$ cat config.mk
export PLATFORM = asap7
export DESIGN_NAME = seq_gen_flat
export DESIGN_NICKNAME = d
export VERILOG_FILES = /design/src/rtl/seq_gen_if.sv /design/src/rtl/seq_gen.sv /design/src/flat_wrapper.sv
export SDC_FILE = /design/constraint.sdc
export NUM_CORES = 1
export LEC_CHECK = 0
export BUFFER_PORTS_ARGS = -buffer_cell BUFx4_ASAP7_75t_R
export CAP_MARGIN = 25
export CELL_PAD_IN_SITES_DETAIL_PLACEMENT = 1
export CELL_PAD_IN_SITES_GLOBAL_PLACEMENT = 2
export CORE_MARGIN = 3
export CORE_UTILIZATION = 32
export CORNER = TC
export DETAILED_ROUTE_END_ITERATION = 10
export MAX_ROUTING_LAYER = M5
export PLACE_DENSITY_LB_ADDON = 0.1
export RECOVER_POWER = 25
export SETUP_SLACK_MARGIN = 20.0
export SYNTH_ARGS = -nofsm -noshare
export SYNTH_HDL_FRONTEND = slang
export SYNTH_SLANG_ARGS = --single-unit
$ cat constraint.sdc
# times in ps, capacitances in fF
create_clock -name clk -period 230 [get_ports clk]
set_clock_uncertainty 10 [all_clocks]
set_input_delay 23 -clock clk [delete_from_list [all_inputs] [get_ports clk]]
set_output_delay 23 -clock clk [all_outputs]
set_load 1 [all_outputs]
$ cat src/rtl/seq_gen_if.sv
// seq_gen_if: control and serial-output bundle for the seq_gen pattern generator.
// The slave side is seq_gen itself; the master side is whoever requests frames.
// Optional feature macro: SEQ_GEN_REPEAT_EN adds the loop-request signal 'rpt'.
// The loop request is called 'rpt' because 'repeat' is a reserved word in SystemVerilog.
interface seq_gen_if #(
    parameter int WIDTH = 10,
    parameter int CNT_W = 4
);
    logic             start;
    logic [WIDTH-1:0] pattern;
    logic [CNT_W-1:0] len;
    logic             stop;
`ifdef SEQ_GEN_REPEAT_EN
    logic             rpt;
`endif
    logic             o;
    logic             o_valid;
    logic             busy;
    logic             done;

    modport master (
        output start, pattern, len, stop,
`ifdef SEQ_GEN_REPEAT_EN
        output rpt,
`endif
        input  o, o_valid, busy, done
    );

    modport slave (
        input  start, pattern, len, stop,
`ifdef SEQ_GEN_REPEAT_EN
        input  rpt,
`endif
        output o, o_valid, busy, done
    );
endinterface

$ cat src/rtl/seq_gen.sv
// seq_gen: serial pattern generator. A start request in IDLE captures a WIDTH-bit
// pattern and an effective length N, then the pattern is shifted out LSB-first,
// one bit per clock, with o_valid/busy high. A one-cycle done pulse marks normal
// completion; stop aborts the frame without done.
// Optional feature macro: SEQ_GEN_REPEAT_EN keeps a copy of the captured pattern and
// length so that the frame can be looped back-to-back while 'rpt' is held high.
module seq_gen #(
    parameter int WIDTH = 10,
    parameter int CNT_W = 4
) (
    input logic     clk,
    input logic     rst_n,
    seq_gen_if.slave bus
);

    localparam logic [0:0] IDLE = 1'b0;
    localparam logic [0:0] SEND = 1'b1;

    logic [0:0]       state;
    logic [WIDTH-1:0] sh;       // bit 0 is the bit currently on 'o'; zero in IDLE
    logic [CNT_W-1:0] cnt;      // bits still to present, including the current one
    logic             done_q;
    logic [CNT_W-1:0] eff_len;

`ifdef SEQ_GEN_REPEAT_EN
    logic [WIDTH-1:0] pat_cap;
    logic [CNT_W-1:0] n_cap;
`endif

    // Effective frame length: zero or oversize requests mean a full WIDTH-bit frame.
    always_comb begin
        // NOTE: the default assignment first keeps this block purely combinational (no latch).
        eff_len = bus.len;
        if (bus.len == '0 || bus.len > CNT_W'(WIDTH))
            eff_len = CNT_W'(WIDTH);
    end

    // Frame sequencing: capture in IDLE, shift and count down in SEND.
    always_ff @(posedge clk or negedge rst_n) begin
        if (!rst_n) begin
            state   <= IDLE;
            sh      <= '0;
            cnt     <= '0;
            done_q  <= 1'b0;
`ifdef SEQ_GEN_REPEAT_EN
            pat_cap <= '0;
            n_cap   <= '0;
`endif
        end else begin
            // NOTE: non-blocking assignments so every register sees pre-edge values.
            done_q <= 1'b0;
            case (state)
                IDLE: begin
                    if (bus.start) begin
                        state   <= SEND;
                        sh      <= bus.pattern;
                        cnt     <= eff_len;
`ifdef SEQ_GEN_REPEAT_EN
                        pat_cap <= bus.pattern;
                        n_cap   <= eff_len;
`endif
                    end
                end
                SEND: begin
                    if (bus.stop) begin
                        // Abort takes priority over completion and never raises done.
                        state <= IDLE;
                        sh    <= '0;
                        cnt   <= '0;
                    end else if (cnt == CNT_W'(1)) begin
                        done_q <= 1'b1;
`ifdef SEQ_GEN_REPEAT_EN
                        if (bus.rpt) begin
                            // Reload so bit 0 of the next frame follows with no gap.
                            sh  <= pat_cap;
                            cnt <= n_cap;
                        end else begin
                            state <= IDLE;
                            sh    <= '0;
                            cnt   <= '0;
                        end
`else
                        state <= IDLE;
                        sh    <= '0;
                        cnt   <= '0;
`endif
                    end else begin
                        sh  <= {1'b0, sh[WIDTH-1:1]};
                        cnt <= cnt - CNT_W'(1);
                    end
                end
                default: state <= IDLE;
            endcase
        end
    end

    // Outputs come straight from registers; sh is cleared whenever the FSM is idle.
    assign bus.o       = sh[0];
    assign bus.o_valid = (state == SEND);
    assign bus.busy    = (state == SEND);
    assign bus.done    = done_q;

endmodule

$ cat src/flat_wrapper.sv
// flat-port wrapper written by rule: the top's interface ports become plain ports
module seq_gen_flat 
#(
    parameter int WIDTH = 10,
    parameter int CNT_W = 4
)
  (clk, rst_n, bus_start, bus_pattern, bus_len, bus_stop, bus_o, bus_o_valid, bus_busy, bus_done);
  seq_gen_if #(.WIDTH(WIDTH), .CNT_W(CNT_W)) bus_i ();
  input logic clk;
  input logic rst_n;
  input wire logic [$bits(bus_i.start)-1:0] bus_start;
  input wire logic [$bits(bus_i.pattern)-1:0] bus_pattern;
  input wire logic [$bits(bus_i.len)-1:0] bus_len;
  input wire logic [$bits(bus_i.stop)-1:0] bus_stop;
  output wire logic [$bits(bus_i.o)-1:0] bus_o;
  output wire logic [$bits(bus_i.o_valid)-1:0] bus_o_valid;
  output wire logic [$bits(bus_i.busy)-1:0] bus_busy;
  output wire logic [$bits(bus_i.done)-1:0] bus_done;
  assign bus_i.start = bus_start;
  assign bus_i.pattern = bus_pattern;
  assign bus_i.len = bus_len;
  assign bus_i.stop = bus_stop;
  assign bus_o = bus_i.o;
  assign bus_o_valid = bus_i.o_valid;
  assign bus_busy = bus_i.busy;
  assign bus_done = bus_i.done;
  seq_gen #(.WIDTH(WIDTH), .CNT_W(CNT_W)) u_core (.clk(clk), .rst_n(rst_n), .bus(bus_i));
endmodule
After elaboration in Yosys (flattened, before gate mapping)
Cells that the tools add are included.
- register bits: 16
- input port bits: 18
- output and inout port bits: 4
- logic and storage cells: 27
- add/sub/neg operators: 1
- order comparisons: 1
- equality and inequality tests: 2
- mux-type cells: 16
- bitwise gates (word level): 1
- reduce and logical (&&, ||, !) cells: 2
- operator list (kind ; count):
    10-bit 2-to-1 mux ; 2
    10-bit case mux with 2 select lines ; 1
    4-bit 2-to-1 mux ; 4
    9-bit 2-to-1 mux ; 1
    4-bit case mux with 2 select lines ; 1
    1-bit 2-to-1 mux ; 6
    4-bit by 1-bit equality test with 1-bit output (second input constant) ; 1
    4-bit > comparator (second input constant) ; 1
    4-bit zero test ; 1
    4-bit by 1-bit subtractor with 4-bit output (second input constant) ; 1
    2-bit != test (second input constant) ; 1
    1-bit case mux with 2 select lines ; 1
    1-bit logical OR ; 1
    1-bit inverter ; 1

Logic depth before layout (Yosys ltp)
Gate-level depths: netlist (run 1).
- word-level depth: 5
- mapped depth: 5

Worst setup path after synthesis (run 1)
Ideal clock, no wire load.
- path kind: register -> register
- start: reg u_core.cnt[1]
- end: reg u_core.sh[1]
- setup time: 25.1 ps
- arrival time: 185.4 ps
- slack: 9.5 ps
- stages on the path, launching flop included: 6
- buffers on the path: 1
- cell sequence: DFFASRHQNx1 -> AND3x1 -> AO21x1 -> BUFx6f -> OA211x2 -> AOI21x1
- longest elaborated chain between the ends: 4
- ends and longest elaborated chain (element ; line ; RTL):
    from (decl) ; seq_gen.sv:21 ; logic [CNT_W-1:0] cnt;
    from (signal assigned) ; seq_gen.sv:57 ; cnt <= eff_len;
    from (signal assigned) ; seq_gen.sv:89 ; cnt <= cnt - CNT_W'(1);
    4-bit by 1-bit equality test with 1-bit output ; seq_gen.sv:70 ; end else if (cnt == CNT_W'(1)) begin
    9-bit 2-to-1 mux ; seq_gen.sv:70 ;
    10-bit 2-to-1 mux ; seq_gen.sv:65 ; if (bus.stop) begin
    10-bit case mux with 2 select lines ; seq_gen.sv:52 ; case (state)
    to (signal assigned) ; seq_gen.sv:56 ; sh <= bus.pattern;
    to (signal assigned) ; seq_gen.sv:88 ; sh <= {1'b0, sh[WIDTH-1:1]};
    to (decl) ; seq_gen.sv:20 ; logic [WIDTH-1:0] sh;
Every way passes these cells.
A chain may end at the register's enable or synchronous reset.

Final worst setup path (run 1)
- start: reg u_core.state (netlist: u_core.bus.busy)
- end: reg u_core.sh[8]
- longest elaborated chain between the ends: 2
- elaborated cells between the ends (all ways): 3
- ends and longest elaborated chain (element ; line ; RTL):
    from (decl) ; seq_gen.sv:19 ; logic [0:0] state;
    from (signal assigned) ; seq_gen.sv:41 ; state <= IDLE;
    from (signal assigned) ; seq_gen.sv:55 ; state <= SEND;
    from (signal assigned) ; seq_gen.sv:67 ; state <= IDLE;
    1-bit inverter ; seq_gen.sv:52 ;
    10-bit case mux with 2 select lines or 2-bit != test (tied branches) ; -- ;
Several ways; a longest one is shown, not always the timed one.

==> out/metrics.yaml, run 1 <==
clock_tree:
  cts_tree: "done"
  path_clk_slew_ps: 27
  htree_levels: 1
  clk_latency_ps: 43
  cts-root-buf: "BUFx2"
  cts_max_path_buffers: 2
  numClockSinks: 16
  cts_buffers: 3
yosys:
  ys_warn_count: 1
  synthXorXnorAreaFrac_pct: 0
  synth_cell_types: 20
  synthCells: 88
  avgSynthCellArea_um2: 0.147
  synth_area_um2: 12.9
  synth_simple_gate_area_share_pct: 16.2
  synth_comb_area_leader: "compound AO/OA/AOI/OAI gates"
  synthAdderAreaFrac_pct: 0
  synth_compound_area_share_pct: 29.6
  ys_seq_area_share_pct: 46.8
  synth_seq_cells: 16
floorplanning:
  die_x_um: 12.4
  design.die.area_um2: 153
  dieHeight_um: 12.4
  initial_core_util_pct: 34.5
  io_pins: 22
  num_rows: 22
  core_area_um2: 37.5
timing:
  setup_violations: 0
  hold_viol_final: 0
  fin_tns_setup_ps: 0
  maxSlewViolCount: 0
  tightest_slew_ps: 70.6
  rsz0062_at_grt: "true"
  fin_crit_ps: 215
  clock.fmax_mhz: 4660
  slew_headroom_pct: 77.9
  period_share_pct: 93.4
detailed_routing:
  dr.first_iter.drc_count: 25
  vias_per_cell: 5.42
  drc: 0
  wirelength_um: 314
  drtAntennaViolNets: 0
  wl_per_cell_um: 1.70
  vias: 1002
  drtPass1Iterations: 2
critical_path:
  slowest_delay_ps: 63
  path_class: "reg -> reg"
  cp.required_ps: 246
  crit_family: "buffers and inverters"
  crit_chain: "BUFx3 > BUFx12f > BUFx6f > NAND2x1 > OA211x2 > AOI21x1"
  cp_num_buf_inv: 3
  end_kind: "flip-flop"
  start_kind: "flip-flop"
  arrival_ps: 231
  slowest_stage: "DFFASRHQNx1"
  critPathMaxFanout: 7
finish:
  seq_area_um2: 6.07
  drive_gt1_share_pct: 43.3
  antenna_cells: 0
  multiInputGateArea_um2: 6.12
  final_area_um2: 19.0
  fill_cells: 263
  area_growth_syn_to_layout_pct: 47.0
  num-nets-final: 161
  final_cells: 185
placement:
  placed_cells: 173
  gp_congestion: 0.507
  dpl.hpwl_um: 250
  place_area_um2: 17.4
  portBuffers: 21
global_route:
  grt_pass1_wl_um: 518
  grt_usage_pct: 3.44
  grt_pass1_vias: 1062
  grt-ovfl-total: 0
  grt_max_degree: 17
job:
  max_cap_viol_count: 0
power:
  power_density_nw_per_um2: 18400
  p_total_uw: 350
  ir_drop_uv: 4020
  cellLeakagePower_uw: 0.0132
worst_hold_path:
  hold_class: "in -> reg"
status:
  outcome: "finished, final reports clean"
## per-stage QoR
stage,hold WS (ps),setup WS (ps),utilization (%)
2_1_floorplan,-8.16,9.46,-
3_3_place_gp,21.3,3.08,46.3
3_5_place_dp,21.4,3.08,46.3
4_1_cts,2.19,15.6,50.5
5_1_grt,2.84,9.20,50.7
6_report,2.60,15.2,50.7
## sequential cells by signal (all words and copies together), names as in the netlist
register and cells:
u_core.bus.busy 1, u_core.bus.done 1, u_core.cnt 4, u_core.sh 10
## layer usage
layer / track usage, % / wire length [µm] / vias up
M1: - / - / 402
M2: 5.53 / 124 / 552
M3: 4.81 / 137 / 36
M4: 1.39 / 30 / 12
M5: 1.25 / 22 / 0
M6: - / 0 / 0
M7: - / 0 / -
## cell families after synthesis
group	Yosys count
DFF	16
AOI/OAI and AO/OA	34
and+or+nand+nor	24
buffers and inverters	13
other	1
## cells in the mapped netlist
library cell / count / share of area, %
DFFASRHQNx1: 16 / 47
NAND2x1: 12 / 8.1
AOI21x1: 10 / 9.0
OA211x2: 10 / 9.0
INVx1: 7 / 2.4
AO21x1: 6 / 4.1
AND3x1: 4 / 2.7
OR3x1: 4 / 2.7
AO32x1: 3 / 2.7
OAI21x1: 3 / 2.7
BUFx3: 2 / 1.4
BUFx6f: 2 / 2.3
NOR2x1: 2 / 1.4
AND2x2: 1 / 0.68
AO22x1: 1 / 1.0
BUFx2: 1 / 0.56
INVx2: 1 / 0.45
OA22x2: 1 / 1.1
OR2x2: 1 / 0.68
TIEHIx1: 1 / 0.34
## layout make-up
cell class / instances / share of cell area (%)
tie cells: 16 / 3.68
inverters: 8 / 2.22
clock buffers: 3 / 1.15
repair buffers: 39 / 22.1
well taps: 44 / 6.74
flip-flops and latches: 16 / 31.9
multi-input cells: 59 / 32.2
## path summary, 6_finish.rpt
check | to | cells past startpoint | slack (ps) | start
max | u_core.sh[8] | 6 | 15 | u_core.bus.busy
min | u_core.bus.busy | 3 | 3 | bus_start
max reg2reg | u_core.sh[8] | 6 | 15 | u_core.bus.busy
min reg2reg | u_core.sh[7] | 1 | 47 | u_core.sh[7]
max in group asynchronous | u_core.bus.busy | 3 | 179 | rst_n
min in group asynchronous | u_core.sh[3] | 3 | 9 | rst_n
## where the power goes
part	switching, µW	internal [µW]
combinational	78.7	102
sequential	18.7	112
clock	24.7	13.6
## timing repair
| action | 4_1_cts | 5_1_grt |
|---|---|---|
| hold endpoints to repair | 16 | 0 |
| setup endpoints to repair | 14 | 14 |
| setup buffers | 6 | 0 |
| hold buffers | 2 | 0 |
| gates cloned | 1 | 0 |
| resized for setup | 18 | 4 |
| pin swaps | 3 | 3 |
## cell usage in the layout (no fill, tap or decap)
cell type	n
BUFx4f	1
AO22x1	1
BUFx6f	6
AO21x1	5
BUFx4	19
NAND2x1	11
BUFx3	10
INVx2	1
NAND2x2	1
OR2x2	1
AO32x1	3
OA22x2	1
TIEHIx1	16
OR3x1	4
BUFx2	5
OAI21x1	3
OA211x2	10
BUFx12f	1
AND3x2	1
INVx5	1
AOI21x1	10
NOR2x1	2
DFFASRHQNx1	16
INVx1	6
AO21x2	2
AND2x2	1
AND3x1	3
## worst min-delay path, stage by stage
cell and delay [ps]:
BUFx4 23, INVx2 15, OAI21x1 12
Power figures use the tool's default switching activity.
==> run 2: changes to the inputs <==
--- a/config.mk
+++ b/config.mk
@@ -9,14 +9,16 @@
 export CAP_MARGIN = 25
 export CELL_PAD_IN_SITES_DETAIL_PLACEMENT = 1
 export CELL_PAD_IN_SITES_GLOBAL_PLACEMENT = 2
+export CORE_ASPECT_RATIO = 0.8
 export CORE_MARGIN = 3
-export CORE_UTILIZATION = 32
+export CORE_UTILIZATION = 38
 export CORNER = TC
 export DETAILED_ROUTE_END_ITERATION = 10
 export MAX_ROUTING_LAYER = M5
 export PLACE_DENSITY_LB_ADDON = 0.1
 export RECOVER_POWER = 25
 export SETUP_SLACK_MARGIN = 20.0
+export SLEW_MARGIN = 15
 export SYNTH_ARGS = -nofsm -noshare
 export SYNTH_HDL_FRONTEND = slang
 export SYNTH_SLANG_ARGS = --single-unit
==> constraint.sdc (replaced) <==
# times in ps, capacitances in fF
create_clock -name clk -period 277 [get_ports clk]
set_clock_uncertainty 10 [all_clocks]
set_input_delay 27.7 -clock clk [delete_from_list [all_inputs] [get_ports clk]]
set_output_delay 27.7 -clock clk [all_outputs]
set_load 1 [all_outputs]
==> out/metrics.yaml, run 2 (synthesis gave the netlist of run 1 again) <==
clock_tree:
  cts_max_path_buffers: 2
  cts_tree: "done"
  htree_levels: 1
  cts_buffers: 3
  path_clk_slew_ps: 29
  numClockSinks: 16
  clk_latency_ps: 44
  cts-root-buf: "BUFx2"
timing:
  slew_headroom_pct: 75.1
  setup_violations: 0
  rsz0062_at_grt: "false"
  fin_tns_setup_ps: 0
  hold_viol_final: 0
  maxSlewViolCount: 0
  clock.fmax_mhz: 4050
  tightest_slew_ps: 79.6
  fin_crit_ps: 247
  period_share_pct: 89.1
critical_path:
  critPathMaxFanout: 19
  start_kind: "flip-flop"
  end_kind: "output pin"
  path_class: "reg -> out"
  cp.required_ps: 239
  rr_worst_depth: 4
  cp-startpoint: "u_core.bus.busy"
  arrival_ps: 209
  rrSetupSlack_ps: 37
  worst_r2r_startpoint: "u_core.cnt[2]"
  timing.rr.end: "u_core.sh[2]"
detailed_routing:
  vias_per_cell: 5.95
  dr.first_iter.drc_count: 41
  wl_per_cell_um: 1.84
  drtAntennaViolNets: 0
  vias: 975
  wirelength_um: 301
  drc: 0
  drtPass1Iterations: 3
finish:
  seq_area_um2: 6.07
  fill_cells: 232
  multiInputGateArea_um2: 5.99
  antenna_cells: 0
  final_common_cell: "BUFx4"
  final_area_um2: 17.1
  reg_top3: "u_core.sh x10, u_core.cnt x4"
  num-nets-final: 147
  largest_reg_flops: 10
  top_register: "u_core.sh"
  area_growth_syn_to_layout_pct: 32.4
  final_cell_mix: "BUFx4, DFFASRHQNx1, TIEHIx1"
  drive_gt1_share_pct: 35.2
floorplanning:
  initial_core_util_pct: 41.1
  die_x_um: 12.5
  num_rows: 18
  io_pins: 22
  design.die.area_um2: 141
  dieHeight_um: 11.2
  core_area_um2: 31.5
power:
  switching_share_pct: 35.5
  switchingPower_uw: 94.4
  clkPwrFrac_pct: 17.2
  cellLeakagePower_uw: 0.0107
  intPower_uw: 172
  p_seq_share_pct: 41.3
  ir_drop_uv: 3570
  pwr-share-comb_pct: 41.6
  power_density_nw_per_um2: 15500
global_route:
  grt-ovfl-total: 0
  grt_use_m3_pct: 3.86
  grt_pass1_wl_um: 472
  grt_max_degree: 20
  m2_usage_pct: 5.86
  busiest_layer: "M2"
  grt_pass1_vias: 946
  use_m4_pct: 2.05
  grt_usage_pct: 3.56
placement:
  portBuffers: 21
  place_area_um2: 16.5
  gp_congestion: 0.535
  dpl.hpwl_um: 240
status:
  outcome: "finished, final reports clean"
job:
  max_cap_viol_count: 0
worst_hold_path:
  hp-start: "bus_start"
  hold_depth: 3
  hold_end: "u_core.bus.busy"
  hold_class: "in -> reg"
==> run 2: cell count changes in the layout (fill, tap and decap cells not counted) <==
cell / change
BUFx12f: -1
BUFx4: +2
AND3x2: -1
BUFx8: +1
INVx5: -1
AND3x1: +1
INVx1: +1
AO21x2: -2
AO21x1: +1
BUFx6f: -6
BUFx3: -8
==> run 2: worst max-delay path by stage <==
| stage | end | slack, ps | cells past startpoint |
|---|---|---|---|
| after global placement | u_core.sh[7] | 27 | 4 |
| after CTS | u_core.sh[5] | 21 | 4 |
| after global routing | bus_o_valid | 23 | 3 |
| final | bus_o_valid | 30 | 3 |
| after detailed placement | u_core.sh[7] | 19 | 4 |
| after floorplan | u_core.sh[1] | 56 | 5 |
==> run 2: layer usage <==
metal  wire, µm  vias to the layer above
M1            -                      373
M2          120                      546
M3          112                       42
M4           36                       14
M5           31                        0
M6            0                        0
M7            0                        -
==> run 2: layout make-up <==
cell class	instances	area share [%]
clock buffer	4	2.30
inverter	8	2.13
multi-input combinational	58	34.9
sequential	16	35.4
tap	36	6.12
tie	16	4.08
timing repair buffer	26	15.1
==> run 2: power groups by stage <==
stage               logic (µW)  clock network (µW)  registers, µW
floorplan                 84.3                   0            113
global placement           108                   0            112
detailed placement         110                   0            112
CTS                        110                45.9            110
global route               117                48.1            112
finish                     111                45.7            110
==> run 2: metrics by stage <==
stage / utilization (%) / hold WS (ps) / std cells / setup slack, ps / total power (µW)
2_1_floorplan: - / -3.46 / 103 / 56.5 / 197
3_3_place_gp: 52.5 / 25.8 / 158 / 26.7 / 220
3_5_place_dp: 52.5 / 26.1 / 158 / 19.1 / 222
4_1_cts: 54.2 / 3.78 / 164 / 20.6 / 266
5_1_grt: 54.4 / 3.89 / 164 / 23.0 / 277
6_report: 54.4 / 6.37 / 164 / 30.1 / 266
==> run 2: repair_timing <==
item                                    in CTS  in global routing
setup buffers                                0                  0
hold endpoints to repair                    16                  0
hold buffers                                 2                  0
resized for setup                            0                  2
endpoints found under the setup margin       0                 10
==> run 2: critical path, stage by stage (launching register included) <==
cell and delay, ps:
DFFASRHQNx1 68, BUFx4f 38, INVx1 25, BUFx4 30
==> run 3: changes to the inputs <==
--- a/config.mk
+++ b/config.mk
@@ -5,13 +5,14 @@
 export SDC_FILE = /design/constraint.sdc
 export NUM_CORES = 1
 export LEC_CHECK = 0
+export ABC_AREA = 1
 export BUFFER_PORTS_ARGS = -buffer_cell BUFx4_ASAP7_75t_R
 export CAP_MARGIN = 25
 export CELL_PAD_IN_SITES_DETAIL_PLACEMENT = 1
 export CELL_PAD_IN_SITES_GLOBAL_PLACEMENT = 2
 export CORE_ASPECT_RATIO = 0.8
 export CORE_MARGIN = 3
-export CORE_UTILIZATION = 38
+export CORE_UTILIZATION = 35
 export CORNER = TC
 export DETAILED_ROUTE_END_ITERATION = 10
 export MAX_ROUTING_LAYER = M5
==> constraint.sdc (replaced) <==
# times in ps, capacitances in fF
create_clock -name clk -period 260 [get_ports clk]
set_clock_uncertainty 10 [all_clocks]
set_input_delay 26 -clock clk [delete_from_list [all_inputs] [get_ports clk]]
set_output_delay 26 -clock clk [all_outputs]
set_load 1 [all_outputs]
==> out/metrics.yaml, run 3 <==
placement:
  dp_slack_ps: 15.5
  dpl.hpwl_um: 260
  portBuffers: 21
  placed_cells: 190
  gp_congestion: 0.525
yosys:
  synthAdderAreaFrac_pct: 0
  synth_compound_area_share_pct: 25.6
  synthCells: 115
  synth_seq_cells: 16
  ys_seq_area_share_pct: 40.7
  ys_warn_count: 1
  synthTopCellsByArea: "DFFASRHQNx1, AOI21x1, OAI21x1"
  synth_comb_area_leader: "compound AO/OA/AOI/OAI gates"
  synthXorXnorAreaFrac_pct: 1.08
  synth_area_leader_cell: "DFFASRHQNx1"
  synthTopCellsByCount: "INVx1, DFFASRHQNx1, AND3x1, AOI21x1, NAND2x1"
  synth_flop_cell: "DFFASRHQNx1"
  async_reset_ff_share_pct: 100
  synth.most_common_cell: "INVx1"
  synth_area_um2: 14.9
  synth_simple_gate_area_share_pct: 22.5
  synth_top_area_share_pct: 40.7
  avgSynthCellArea_um2: 0.130
  synth_cell_types: 20
detailed_routing:
  drtPass1Iterations: 2
  wl_per_cell_um: 1.57
  dr.first_iter.drc_count: 18
  vias_per_cell: 5.31
  drc: 0
  vias: 1105
  drtAntennaViolNets: 0
  wirelength_um: 327
worst_hold_path:
  hp-start: "bus_stop"
  hold_class: "in -> reg"
finish:
  final_common_cell: "BUFx4"
  area_growth_syn_to_layout_pct: 36.2
  top_register: "u_core.sh"
  largest_reg_flops: 10
  drive_gt1_share_pct: 31.5
  reg_top3: "u_core.sh x10, u_core.cnt x4"
  final_cells: 208
  fill_cells: 290
  antenna_cells: 0
  final_cell_mix: "BUFx4, INVx1, DFFASRHQNx1, TIEHIx1"
  num-nets-final: 187
  final_util_pct: 52.0
timing:
  clock.fmax_mhz: 4390
  setup_violations: 0
  hold_viol_final: 0
  fin_crit_ps: 228
  rsz0062_at_grt: "false"
  slew_headroom_pct: 77.8
  setup_slack_ps: 32.2
  period_share_pct: 87.6
  maxSlewViolCount: 0
  fin_tns_setup_ps: 0
  tightest_slew_ps: 70.9
floorplanning:
  die_x_um: 13.3
  initial_core_util_pct: 38.2
  dieHeight_um: 11.8
  num_rows: 20
  design.die.area_um2: 157
  io_pins: 22
  core_area_um2: 39.1
critical_path:
  slowest_delay_ps: 84
  path_class: "reg -> out"
  end_kind: "output pin"
  critPathMaxFanout: 6
  cp_num_buf_inv: 2
  cp.required_ps: 224
  start_kind: "flip-flop"
  slowest_stage: "DFFASRHQNx1"
  crit_family: "flip-flops"
  worst_r2r_startpoint: "u_core.bus.busy"
  cp-startpoint: "u_core.bus.busy"
  crit_chain: "INVx2 > BUFx4"
  arrival_ps: 192
clock_tree:
  path_clk_slew_ps: 30
  clk_latency_ps: 45
  numClockSinks: 16
  cts-root-buf: "BUFx2"
  cts_tree: "done"
  htree_levels: 1
  cts_max_path_buffers: 2
  ctsResizeCount: 0
  cts_buffers: 3
job:
  max_cap_viol_count: 0
global_route:
  grt_max_degree: 21
  grt_usage_pct: 3.48
  grt_pass1_vias: 1133
  grt_pass1_wl_um: 544
  grt-ovfl-total: 0
power:
  ir_drop_uv: 4300
  power_density_nw_per_um2: 15100
  cellLeakagePower_uw: 0.0136
status:
  outcome: "finished, final reports clean"
-- run 3: kinds of logic after synthesis --
kind of cell | after synthesis
DFF | 16
AOI/OAI and AO/OA | 34
xor gates and xnor gates | 1
and+or+nand+nor | 36
other | 1
buffers and inverters | 27
-- run 3: stage by stage --
step / hold slack (ps) / cell area [µm²] / total power, µW
2_1_floorplan: -5.16 / 15.6 / 223
3_3_place_gp: 24.3 / 18.8 / 253
3_5_place_dp: 23.9 / 18.8 / 255
4_1_cts: 2.44 / 20.3 / 309
5_1_grt: 2.61 / 20.3 / 320
6_report: 3.40 / 20.3 / 306
-- run 3: path summary, 6_finish.rpt --
check	end	slack (ps)	cells past startpoint
max in group asynchronous	u_core.sh[9]	208	3
min in group asynchronous	u_core.sh[2]	11	3
worst max register to register	u_core.cnt[2]	33	5
worst min register to register	u_core.cnt[2]	54	1
worst max-delay path	bus_o_valid	32	2
worst min-delay path	u_core.bus.done	3	3
-- run 3: report_power, final --
| group | internal [µW] | switching [µW] | leakage (µW) |
|---|---|---|---|
| logic | 67.8 | 78.3 | 0.0104 |
| clock network | 24.7 | 23.5 | 0.000443 |
| registers | 95.2 | 16.4 | 0.00271 |
-- run 3: final cells by class --
class / instances / area [µm²] / area share [%]
Multi-Input combinational cell: 71 / 7.33 / 36.1
Tap cell: 40 / 1.17 / 5.74
Tie cell: 16 / 0.700 / 3.45
Sequential cell: 16 / 6.07 / 29.9
Timing Repair Buffer: 40 / 3.69 / 18.2
Inverter: 21 / 0.962 / 4.74
Clock buffer: 4 / 0.394 / 1.94
-- run 3: worst reg2reg max path: stages, from the launching register on --
cell	delay, ps
DFFASRHQNx1	84
INVx2	29
NOR2x1	19
INVx1	33
OAI21x1	23
OAI21x1	10
-- run 3: layer usage --
layer  GRT usage [%]  wire length (µm)  vias to the layer above
M1                 -                 -                      458
M2              5.34               133                      592
M3              4.57               130                       46
M4              2.57                51                        9
M5             0.729                12                        0
M6                 -                 0                        0
M7                 -                 0                        -
-- run 3: timing repair --
action | 4_1_cts | 5_1_grt
hold buffers | 12 | 0
endpoints found under the hold margin | 26 | 0
setup endpoints to repair | 9 | 0
setup buffers | 2 | 0
